$ cat src/rtl/ram_arbiter.sv
`default_nettype none
// ram_arbiter: serialises I-cache refills and D-cache write-back + refill onto one RAM port.
// Build option RAM_ARB_FIXED_PRIO_EN: data port always wins IDLE conflicts (rev 1.0).
module ram_arbiter #(
    parameter int AW = 32,
    parameter int DW = 32
) (
    input  logic          clock,
    input  logic          reset,
    input  logic          instReadRAM,
    input  logic [AW-1:0] instAddress,
    output logic          instUsingRAM,
    output logic          instReady,
    input  logic          dataReadRAM,
    input  logic          dataWriteRAM,
    input  logic [AW-1:0] dataAddress,
    input  logic [DW-1:0] dataValueRAM,
    output logic          dataUsingRAM,
    output logic          dataReady,
    output logic [DW-1:0] outRAM,
    output logic          ramRead,
    output logic          ramWrite,
    output logic [AW-1:0] ramAddress,
    output logic [DW-1:0] ramWData,
    input  logic          ramReady,
    input  logic [DW-1:0] ramData
);

    localparam logic [2:0] S_IDLE   = 3'd0;
    localparam logic [2:0] S_I_READ = 3'd1;
    localparam logic [2:0] S_D_WB   = 3'd2;
    localparam logic [2:0] S_D_FILL = 3'd3;
    localparam logic [2:0] S_D_READ = 3'd4;

    logic [2:0]    state_q, state_d;
    logic [AW-1:0] addr_q, addr_d;
    logic [DW-1:0] wdata_q, wdata_d;
    logic          data_req;
    logic          data_wins;

    assign data_req = dataWriteRAM | dataReadRAM;

`ifdef RAM_ARB_FIXED_PRIO_EN
    assign data_wins = data_req;
`else
    localparam logic GRANT_INST = 1'b0;
    localparam logic GRANT_DATA = 1'b1;

    logic last_grant_q, last_grant_d;

    // Port not served last wins a conflict; reset value lets data win the first one.
    assign data_wins = data_req & (~instReadRAM | (last_grant_q == GRANT_INST));

    always_comb begin
        last_grant_d = last_grant_q;
        if (state_q == S_IDLE) begin
            if (data_wins) begin
                last_grant_d = GRANT_DATA;
            end else if (instReadRAM) begin
                last_grant_d = GRANT_INST;
            end
        end
    end

    always_ff @(posedge clock or negedge reset) begin
        if (!reset) begin
            last_grant_q <= GRANT_INST;
        end else begin
            last_grant_q <= last_grant_d;
        end
    end
`endif

    always_ff @(posedge clock or negedge reset) begin
        if (!reset) begin
            state_q <= S_IDLE;
            addr_q  <= '0;
            wdata_q <= '0;
        end else begin
            state_q <= state_d;
            addr_q  <= addr_d;
            wdata_q <= wdata_d;
        end
    end

    always_comb begin
        state_d = state_q;
        addr_d  = addr_q;
        wdata_d = wdata_q;
        case (state_q)
            S_IDLE: begin
                if (data_wins) begin
                    addr_d = dataAddress;
                    if (dataWriteRAM) begin
                        state_d = S_D_WB;
                        wdata_d = dataValueRAM;
                    end else begin
                        state_d = S_D_READ;
                    end
                end else if (instReadRAM) begin
                    state_d = S_I_READ;
                    addr_d  = instAddress;
                end
            end
            S_I_READ, S_D_READ, S_D_FILL: begin
                if (ramReady) begin
                    state_d = S_IDLE;
                end
            end
            S_D_WB: begin
                // Requester has already switched dataAddress to the refill line.
                if (ramReady) begin
                    state_d = S_D_FILL;
                    addr_d  = dataAddress;
                end
            end
            default: state_d = S_IDLE;
        endcase
    end

    always_comb begin
        instUsingRAM = (state_q == S_I_READ);
        dataUsingRAM = (state_q == S_D_WB) || (state_q == S_D_FILL) || (state_q == S_D_READ);
        ramRead      = (state_q == S_I_READ) || (state_q == S_D_FILL) || (state_q == S_D_READ);
        ramWrite     = (state_q == S_D_WB);
        instReady    = ramReady && (state_q == S_I_READ);
        dataReady    = ramReady && ((state_q == S_D_FILL) || (state_q == S_D_READ));
    end

    assign outRAM     = ramData;
    assign ramAddress = addr_q;
    assign ramWData   = wdata_q;

endmodule
`default_nettype wire

$ cat config.mk
export PLATFORM = asap7
export DESIGN_NAME = ram_arbiter
export DESIGN_NICKNAME = d
export VERILOG_FILES = /design/src/rtl/ram_arbiter.sv
export SDC_FILE = /design/constraint.sdc
export NUM_CORES = 1
export LEC_CHECK = 0
export ABC_CLOCK_PERIOD_IN_PS = 600
export BUFFER_PORTS_ARGS = -buffer_cell BUFx2_ASAP7_75t_R
export CORE_ASPECT_RATIO = 1.75
export CORE_MARGIN = 1
export CORE_UTILIZATION = 51
export CORNER = WC
export DETAILED_ROUTE_END_ITERATION = 8
export GPL_TIMING_DRIVEN = 0
export PLACE_DENSITY = 0.87
export RECOVER_POWER = 100
export REMOVE_ABC_BUFFERS = 1
export SYNTH_ARGS = -nofsm -noshare
export SYNTH_HDL_FRONTEND = slang
export SYNTH_SLANG_ARGS = --single-unit
$ cat constraint.sdc
# times in ps, capacitances in fF
create_clock -name clock -period 600 [get_ports clock]
set_input_delay 120 -clock clock [delete_from_list [all_inputs] [get_ports clock]]
set_output_delay 120 -clock clock [all_outputs]
set_load 3 [all_outputs]
==> results of run 1 <==
==> kinds of logic (layout without fill, tap and decap cells) <==
logic type,count (synthesis),count (layout),share of synthesized area (%)
other cells,1,68,0.0743
flops,68,68,43.8
buf+inv,133,270,14.7
compound gates,110,110,24.9
simple gates,110,110,16.5
==> final cells by class <==
type,count,area [sq um],area share [%]
clock buffer,15,1.95,2.58
timing repair buffer,184,14.3,18.9
clock inverter,1,0.102,0.135
sequential,68,25.8,34.0
tap,104,3.03,4.00
multi-input combinational,220,24.5,32.3
tie,68,2.97,3.93
inverter,70,3.12,4.12
==> final timing paths <==
check | slack (ps) | endpoint
max | 36 | ramWrite
min | 32 | ramWData[31]$_DFFE_PN0P_
max reg2reg | 82 | ramWData[21]$_DFFE_PN0P_
min reg2reg | 112 | ramWData[29]$_DFFE_PN0P_
max in group asynchronous | 401 | ramWData[12]$_DFFE_PN0P_
min in group clock | 57 | ramWData[29]$_DFFE_PN0P_
==> state kept, by name, indices dropped and copies added (netlist names) <==
| register | cells |
|---|---|
| ramAddress | 32 |
| last_grant_q | 1 |
| ramWData | 32 |
| state_q | 3 |
==> worst max-delay path, cell delays in order, from the launching register on <==
cell and delay [ps]:
DFFASRHQNx1 118, NAND2x1 44, OR2x6 65, INVx5 46, BUFx2 57
==> metrics by stage <==
step	util, %	total power, W	area (sq um)	hold slack (ps)	cells
final	67.0	0.000707	75.7	31.9	730
after floorplan	-	0.000508	56.2	91.8	426
after CTS	67.5	0.000712	76.3	24.7	728
after global routing	67.0	0.000734	75.7	25.8	730
after global placement	63.5	0.000605	71.7	112	701
after detailed placement	65.6	0.000628	74.1	112	711
==> power breakdown <==
part           leakage [nW]  internal [W]  switching [W]
Sequential              167      0.000187      0.0000402
Clock                  36.9     0.0000482      0.0000356
Combinational           473      0.000193       0.000202
Total                   677      0.000428       0.000278
==> per-layer routing <==
metal | vias to the layer above | track usage (%) | part of all wire, %
M1 | 1651 | - | -
M5 | 42 | 6.10 | 10
M7 | - | 0 | 0
M4 | 140 | 6.53 | 15
M3 | 311 | 18.5 | 44
M2 | 2263 | 18.4 | 29
M6 | 6 | 2.86 | 2.3
==> cells in the final DEF (no fill, tap or decap), types with 4 or more instances in the layout <==
cell type / synthesis / layout
AND3x1: 36 / 37
AO21x1: 36 / 36
BUFx12f: 3 / 4
BUFx2: 47 / 179
BUFx4: 0 / 9
DFFASRHQNx1: 68 / 68
INVx1: 69 / 69
NAND2x1: 34 / 34
NOR2x1: 34 / 34
OA211x2: 4 / 4
OA21x2: 34 / 34
OA31x2: 32 / 32
TIEHIx1: 1 / 68
==> repair_timing <==
item                                    in CTS  in global routing
endpoints found under the setup margin       1                  1
resized for setup                            3                  2
setup buffers                                1                  2
==> results.md, run 1 <==
* Nets at 755
* Ys async rst share at 100%
* Source of the worst register-to-register timing path: state_q[2]$_DFFE_PN0P_
* Setup-failing EPs final at 0
* CTS Hold Bufs at 0
* Leak at 677 nW
* Fin crit share at 93.9%
* Die Y-Extent at 16.2 um
* First DRT Iteration DRCs at 50
* Most common cell in the netlist: INVx1
* Crit. End Element: output pin
* Worst Tran Pin Value at 207 ps
* Worst R2R Path Depth at 6
* Flops & latches, synth at 68
* Clock H-tree levels at 3
* DP Wirelength at 1100 um
* DR vias at 4413
* Pwr per Cell Area at 9340 nW/um^2
* Layout area overhead at 28.7%
* Global route overflow at 0
* Clock transition at path regs at 33 ps
* Tmin final at 564 ps
* Share of layout cells above drive strength 1 at 43.9%
* Starting density of the core at 52.1%
* FP Rows at 52
* Via density at 6.05
* Maximum clock insertion buffer count at 2
* Routability cong. at 0.555
* Total track usage at 10.2%
* Clk root buf: BUFx4
* Wirelength per Cell at 1.88 um
* Largest area contributor in the netlist: DFFASRHQNx1
* Number of hold violations in the final report at 0
* Vias in the first global route at 4451
* Post-route ant nets at 0
* TritonCTS buffer count at 9
* Worst-Skew Late Latency at 90 ps
* Sequential share of the synthesized area at 43.8%
* TritonRoute pass-1 iters at 3
* I/O Pins at 236
* FMAX at 1770 MHz
* Antenna cells at 0
* Sink Count at 68
* Outcome: finished, final reports clean
* Wire length on M3 at 596 um
* Core outline area at 113 sq um
* Ys flop type: DFFASRHQNx1
* Top cells by area, synth: DFFASRHQNx1 44%, OA31x2 12%, OA21x2 5.9%
* TNS Setup at 0 ps
* Port Buffers at 171
* First-pass GRT wire length at 2110 um
* DR WL M4 at 207 um
* Crit. Startpoint: state_q[0]$_DFFE_PN0P_
* Final worst setup slack at 36.4 ps
* Synth warn at 1
* Worst Setup Start Kind: flop
* Fillers at 586
* CTS tree: built
* Kind of critical path: reg2out
* Top cell type's share of synthesized area at 43.8%
* Remaining DRCs at 0
* Worst Hold Class: in2async
* Avg Cell Area, Syn at 0.139 sq um
* Post-synth top cells: 69 x INVx1, 68 x DFFASRHQNx1, 47 x BUFx2
* Mapped Area at 58.8 sq um
* Max-slew headroom at 35.2%
* Die X at 10.1 um
* Mapped Cells at 422
* CP Max Fanout at 33
* Worst path required time at 480 ps
* Clock skew at 6.50 ps
* Total Wirelength at 1370 um
* Unrepaired setup endpoints after global routing: no
* Die area at 164 sq um
* Crit path DAT at 444 ps
* Largest net degree at the start of global routing at 35
* IR drop worst, VDD at 2450 uV
* Pins Over Slew Limit at 0
* Pre-CTS setup slack at -4.06 ps
* Max_cap viols at 0
* WL M2 at 391 um
* Netlist cell types at 24
Note: power is estimated with default switching activity, not from simulation.
==> run 2, diff against run 1 <==
--- a/config.mk
+++ b/config.mk
@@ -7,15 +7,18 @@
 export LEC_CHECK = 0
 export ABC_CLOCK_PERIOD_IN_PS = 600
 export BUFFER_PORTS_ARGS = -buffer_cell BUFx2_ASAP7_75t_R
+export CELL_PAD_IN_SITES_DETAIL_PLACEMENT = 1
+export CELL_PAD_IN_SITES_GLOBAL_PLACEMENT = 2
 export CORE_ASPECT_RATIO = 1.75
 export CORE_MARGIN = 1
-export CORE_UTILIZATION = 51
+export CORE_UTILIZATION = 31
 export CORNER = WC
 export DETAILED_ROUTE_END_ITERATION = 8
 export GPL_TIMING_DRIVEN = 0
-export PLACE_DENSITY = 0.87
+export PLACE_DENSITY_LB_ADDON = 0.1
 export RECOVER_POWER = 100
 export REMOVE_ABC_BUFFERS = 1
+export SLEW_MARGIN = 30
 export SYNTH_ARGS = -nofsm -noshare
 export SYNTH_HDL_FRONTEND = slang
 export SYNTH_SLANG_ARGS = --single-unit
==> run 2 against run 1 <==
- flip-flop and latch count unchanged
- non-clock buffer count increased by 5
- fmax decreased by 2.6%
- total power decreased by 1.6%
- setup slack got worse by 15 ps
- design area increased by 0.87%
- combinational power about the same
- sequential power about the same
- via count decreased by 0.57%
- sequential share of layout area decreased by 0.29 points
- cell count increased by 4.5%
- routed wire length increased by 15%
- critical path type is now reg2reg
- largest cell class unchanged
==> results.md, run 2 (synthesis gave the netlist of run 1 again) <==
* I/O Pins at 236
* Die area at 251 sq um
* CP Max Fanout at 12
* Routability cong. at 0.518
* Net load switching power at 0.000277 W
* Die Y-Extent at 20.2 um
* Worst Setup Start Kind: flop
* Max_cap viols at 0
* DR vias at 4388
* Core outline area at 188 sq um
* Switching Fraction at 39.8%
* Clk root buf: BUFx4
* Worst-Skew Late Latency at 91 ps
* Remaining DRCs at 0
* DR WL M4 at 204 um
* CTS tree: built
* Post-route ant nets at 0
* First-pass GRT wire length at 2380 um
* Final design utilization at 40.7%
* FP Rows at 67
* Largest net degree at the start of global routing at 35
* Tmin final at 579 ps
* First DRT Iteration DRCs at 72
* Fin crit share at 96.5%
* Crit path DAT at 642 ps
* Most frequent cells in the layout: 179 x BUFx2, 69 x INVx1, 68 x DFFASRHQNx1, 68 x TIEHIx1, 37 x AND3x1
* Sink Count at 68
* Wirelength per Cell at 2.06 um
* Maximum clock insertion buffer count at 2
* Nets at 760
* Starting density of the core at 31.4%
* Setup-failing EPs final at 0
* Share of layout cells above drive strength 1 at 44.2%
* Outcome: finished, final reports clean
* Max-slew headroom at 32.5%
* WL M2 at 526 um
* Total Wirelength at 1570 um
* DP Wirelength at 1240 um
* Worst Tran Pin Value at 216 ps
* Pwr per Cell Area at 9110 nW/um^2
* Fillers at 1267
* Crit. End Element: flop
* Via density at 5.75
* Cell Int Power at 0.000418 W
* Kind of critical path: reg2reg
* Number of hold violations in the final report at 0
* TNS Setup at 0 ps
* Worst path required time at 663 ps
* Wire length on M3 at 633 um
* Layout area overhead at 29.8%
* Clock transition at path regs at 33 ps
* Leak at 670 nW
* Antenna cells at 0
* Comb power frac at 57.0%
* Die X at 12.4 um
* Pins Over Slew Limit at 0
* TritonRoute pass-1 iters at 5
* Unrepaired setup endpoints after global routing: no
* Clock H-tree levels at 3
* Pre-CTS setup slack at -36.9 ps
* Final worst setup slack at 21.2 ps
* Clock network power share at 10.4%
* Total track usage at 7.72%
* TritonCTS buffer count at 9
* Most common cell after layout, fill and taps aside: BUFx2
* FMAX at 1730 MHz
* Share of power burned in registers at 32.6%
* IR drop worst, VDD at 2750 uV
* Clock skew at 5.94 ps
* Worst Hold Class: in2async
* Vias in the first global route at 4562
* Global route overflow at 0
* Port Buffers at 171
-- run 2: power groups by stage --
stage	logic (W)	registers [W]	clock network [W]
after global placement	0.000382	0.000231	0
after global routing	0.000418	0.000231	0.0000781
after detailed placement	0.000402	0.000232	0
final	0.000397	0.000227	0.0000726
after CTS	0.000408	0.000227	0.0000747
after floorplan	0.000283	0.000226	0
-- run 2: metal layers --
metal	GRT usage [%]	up-vias
M1	-	1659
M2	14.4	2282
M3	13.0	267
M4	5.20	142
M5	4.78	36
M6	2.25	2
M7	0	-
-- run 2: final timing paths --
path / end / slack (ps) / from / depth (start not counted)
hold / removal: ramAddress[4]$_DFFE_PN0P_ / 31 / reset / 1
min in group clock: ramWData[24]$_DFFE_PN0P_ / 56 / dataValueRAM[24] / 2
hold reg to reg: ramWData[25]$_DFFE_PN0P_ / 111 / ramWData[25]$_DFFE_PN0P_ / 2
setup reg to reg: ramAddress[21]$_DFFE_PN0P_ / 21 / state_q[1]$_DFFE_PN0P_ / 10
max in group asynchronous: last_grant_q$_DFFE_PN0P_ / 265 / reset / 3
setup / recovery: ramAddress[21]$_DFFE_PN0P_ / 21 / state_q[1]$_DFFE_PN0P_ / 10
-- run 2: repair_timing --
item / in CTS / in global routing
endpoints found under the setup margin: 1 / 1
setup buffers: 2 / 0
endpoints found under the hold margin: 0 / 0
gates resized for setup: 5 / 1
hold buffers: 0 / 0
-- run 2: through the flow --
stage	area (sq um)	cells	hold slack [ps]	power [W]
after global placement	72.6	731	113	0.000613
final	76.4	763	30.5	0.000696
after CTS	77.2	763	20.9	0.000710
after detailed placement	75.3	747	111	0.000634
after global routing	76.4	763	26.1	0.000727
after floorplan	56.2	426	91.8	0.000508
-- run 2: final cells by class --
cell class,instances,area [sq um],share of cell area (%)
clock buffer,13,1.55,2.02
tie,68,2.97,3.89
multi-input combinational,220,24.5,32.0
tap,134,3.91,5.12
clock inverter,1,0.0729,0.0954
inverter,70,3.13,4.10
timing repair buffer,189,14.5,19.0
sequential,68,25.8,33.7
-- run 2: critical path, stage by stage (launching register included) --
cell,delay [ps]
DFFASRHQNx1,99
BUFx2,57
NOR2x1,36
AO211x2,51
BUFx6f,41
BUFx6f,40
BUFx2,57
BUFx10,55
BUFx6f,39
NAND2x1,20
OA31x2,43
==> run 3, diff against run 2 <==
--- a/config.mk
+++ b/config.mk
@@ -16,7 +16,6 @@
 export DETAILED_ROUTE_END_ITERATION = 8
 export GPL_TIMING_DRIVEN = 0
 export PLACE_DENSITY_LB_ADDON = 0.1
-export RECOVER_POWER = 100
 export REMOVE_ABC_BUFFERS = 1
 export SLEW_MARGIN = 30
 export SYNTH_ARGS = -nofsm -noshare
==> run 3 against run 2 <==
- fmax increased by 1.3%
- flip-flop and latch count stayed put
- critical endpoint is now ramWrite
- setup slack better by 7.4 ps
- largest power group unchanged
- design area is 1.1% higher
==> results.md, run 3 (synthesis gave the netlist of run 1 again) <==
* Share of layout cells above drive strength 1 at 44.4%
* DR WL M4 at 205 um
* Worst-Skew Late Latency at 91 ps
* Antenna cells at 0
* Post-route ant nets at 0
* Layout area overhead at 31.3%
* TritonRoute pass-1 iters at 5
* Worst Hold Class: in2async
* Clock skew at 5.99 ps
* Outcome: finished, final reports clean
* Total Wirelength at 1570 um
* Setup-failing EPs final at 0
* Number of hold violations in the final report at 0
* Die area at 251 sq um
* R2R setup slack at 52 ps
* Maximum clock insertion buffer count at 2
* Worst Setup Start Kind: flop
* DR vias at 4390
* Leak at 695 nW
* WL M2 at 527 um
* Kind of critical path: reg2out
* Tmin final at 571 ps
* TritonCTS buffer count at 9
* DP Wirelength at 1240 um
* Max-slew headroom at 35.6%
* Worst Tran Pin Value at 206 ps
* Fin cells at 763
* Fin crit share at 95.2%
* Hold slack final at 25.0 ps
* First DRT Iteration DRCs at 63
* First-pass GRT wire length at 2380 um
* Worst r2r dst: ramAddress[21]$_DFFE_PN0P_
* Number of instances in the placed design at 747
* Crit. End Element: output pin
* CTS tree: built
* TNS Setup at 0 ps
* Most frequent cells in the layout: 173 x BUFx2, 69 x INVx1, 68 x DFFASRHQNx1, 68 x TIEHIx1
* Nets at 760
* Worst path required time at 480 ps
* Unrepaired setup endpoints after global routing: no
* IR drop worst, VDD at 2750 uV
* Clk root buf: BUFx4
* Most common cell after layout, fill and taps aside: BUFx2
* Clock transition at path regs at 33 ps
* Port Buffers at 171
* Worst R2R Path Depth at 10
* Dpl cell area at 75.3 sq um
* Pwr per Cell Area at 9080 nW/um^2
* Wirelength per Cell at 2.06 um
* Crit path DAT at 451 ps
* Remaining DRCs at 0
* Die X at 12.4 um
* Max_cap viols at 0
* Die Y-Extent at 20.2 um
* Sink Count at 68
* Core outline area at 188 sq um
* FMAX at 1750 MHz
* Starting density of the core at 31.4%
* FP Rows at 67
* Pins Over Slew Limit at 0
* I/O Pins at 236
* Vias in the first global route at 4562
* Routability cong. at 0.518
* Largest net degree at the start of global routing at 35
* Via density at 5.75
* Total track usage at 7.72%
* Clock H-tree levels at 3
* CP Max Fanout at 33
* Source of the worst register-to-register timing path: state_q[1]$_DFFE_PN0P_
* Wire length on M3 at 630 um
* CTS Hold Bufs at 0
* Final instance area at 77.2 sq um
* Power, Total at 0.000701 W
* Global route overflow at 0
run 3: changes by cell type in the layout (fill, tap and decap cells not counted):
| cell | change |
|---|---|
| AND3x1 | -1 |
| AND3x2 | +1 |
| BUFx10 | +1 |
| BUFx16f | +2 |
| BUFx2 | -6 |
| BUFx5 | +1 |
| BUFx6f | +2 |
run 3: worst max path at each step:
| stage | startpoint | endpoint | slack, ps |
|---|---|---|---|
| finish | state_q[0]$_DFFE_PN0P_ | ramWrite | 29 |
| global placement | ramReady | ramAddress[23]$_DFFE_PN0P_ | -37 |
| floorplan | state_q[2]$_DFFE_PN0P_ | ramAddress[0]$_DFFE_PN0P_ | 57 |
| global route | state_q[0]$_DFFE_PN0P_ | ramWrite | 3 |
| detailed placement | state_q[2]$_DFFE_PN0P_ | ramWrite | -37 |
| CTS | state_q[0]$_DFFE_PN0P_ | ramWrite | 25 |
run 3: worst max-delay path, stage by stage (launching register included):
cell	delay (ps)
DFFASRHQNx1	119
NAND2x1	46
OR2x6	67
INVx6	47
BUFx2	56
run 3: repair_timing:
| item | CTS | global route |
|---|---|---|
| setup buffers | 2 | 0 |
| resized for setup | 5 | 1 |
| setup endpoints to repair | 1 | 1 |
run 3: power by group:
part            total, W  internal [W]  switching, W
Clock          0.0000725     0.0000370     0.0000355
Sequential      0.000227      0.000187     0.0000390
Combinational   0.000402      0.000198      0.000203
Total           0.000701      0.000423      0.000277
run 3: area by class of cell:
cell class	instances	area, sq um
clock buffers	13	1.55
clock inverters	1	0.0729
fillers	1262	110
inverters	70	3.13
multi-input cells	220	24.5
flip-flops and latches	68	25.8
well taps	134	3.91
tie cells	68	2.97
repair buffers	189	15.3
run 3: per-stage QoR:
stage,util [%],worst slack (ps)
final,41.2,28.6
after global routing,41.2,2.73
after CTS,41.2,25.2
after detailed placement,40.2,-36.9
after global placement,38.7,-36.8
after floorplan,-,57.1
run 3: routing by layer:
layer,vias up,track usage (%)
M7,-,0
M6,2,2.25
M5,38,4.78
M4,139,5.20
M3,268,13.0
M2,2284,14.4
M1,1659,-
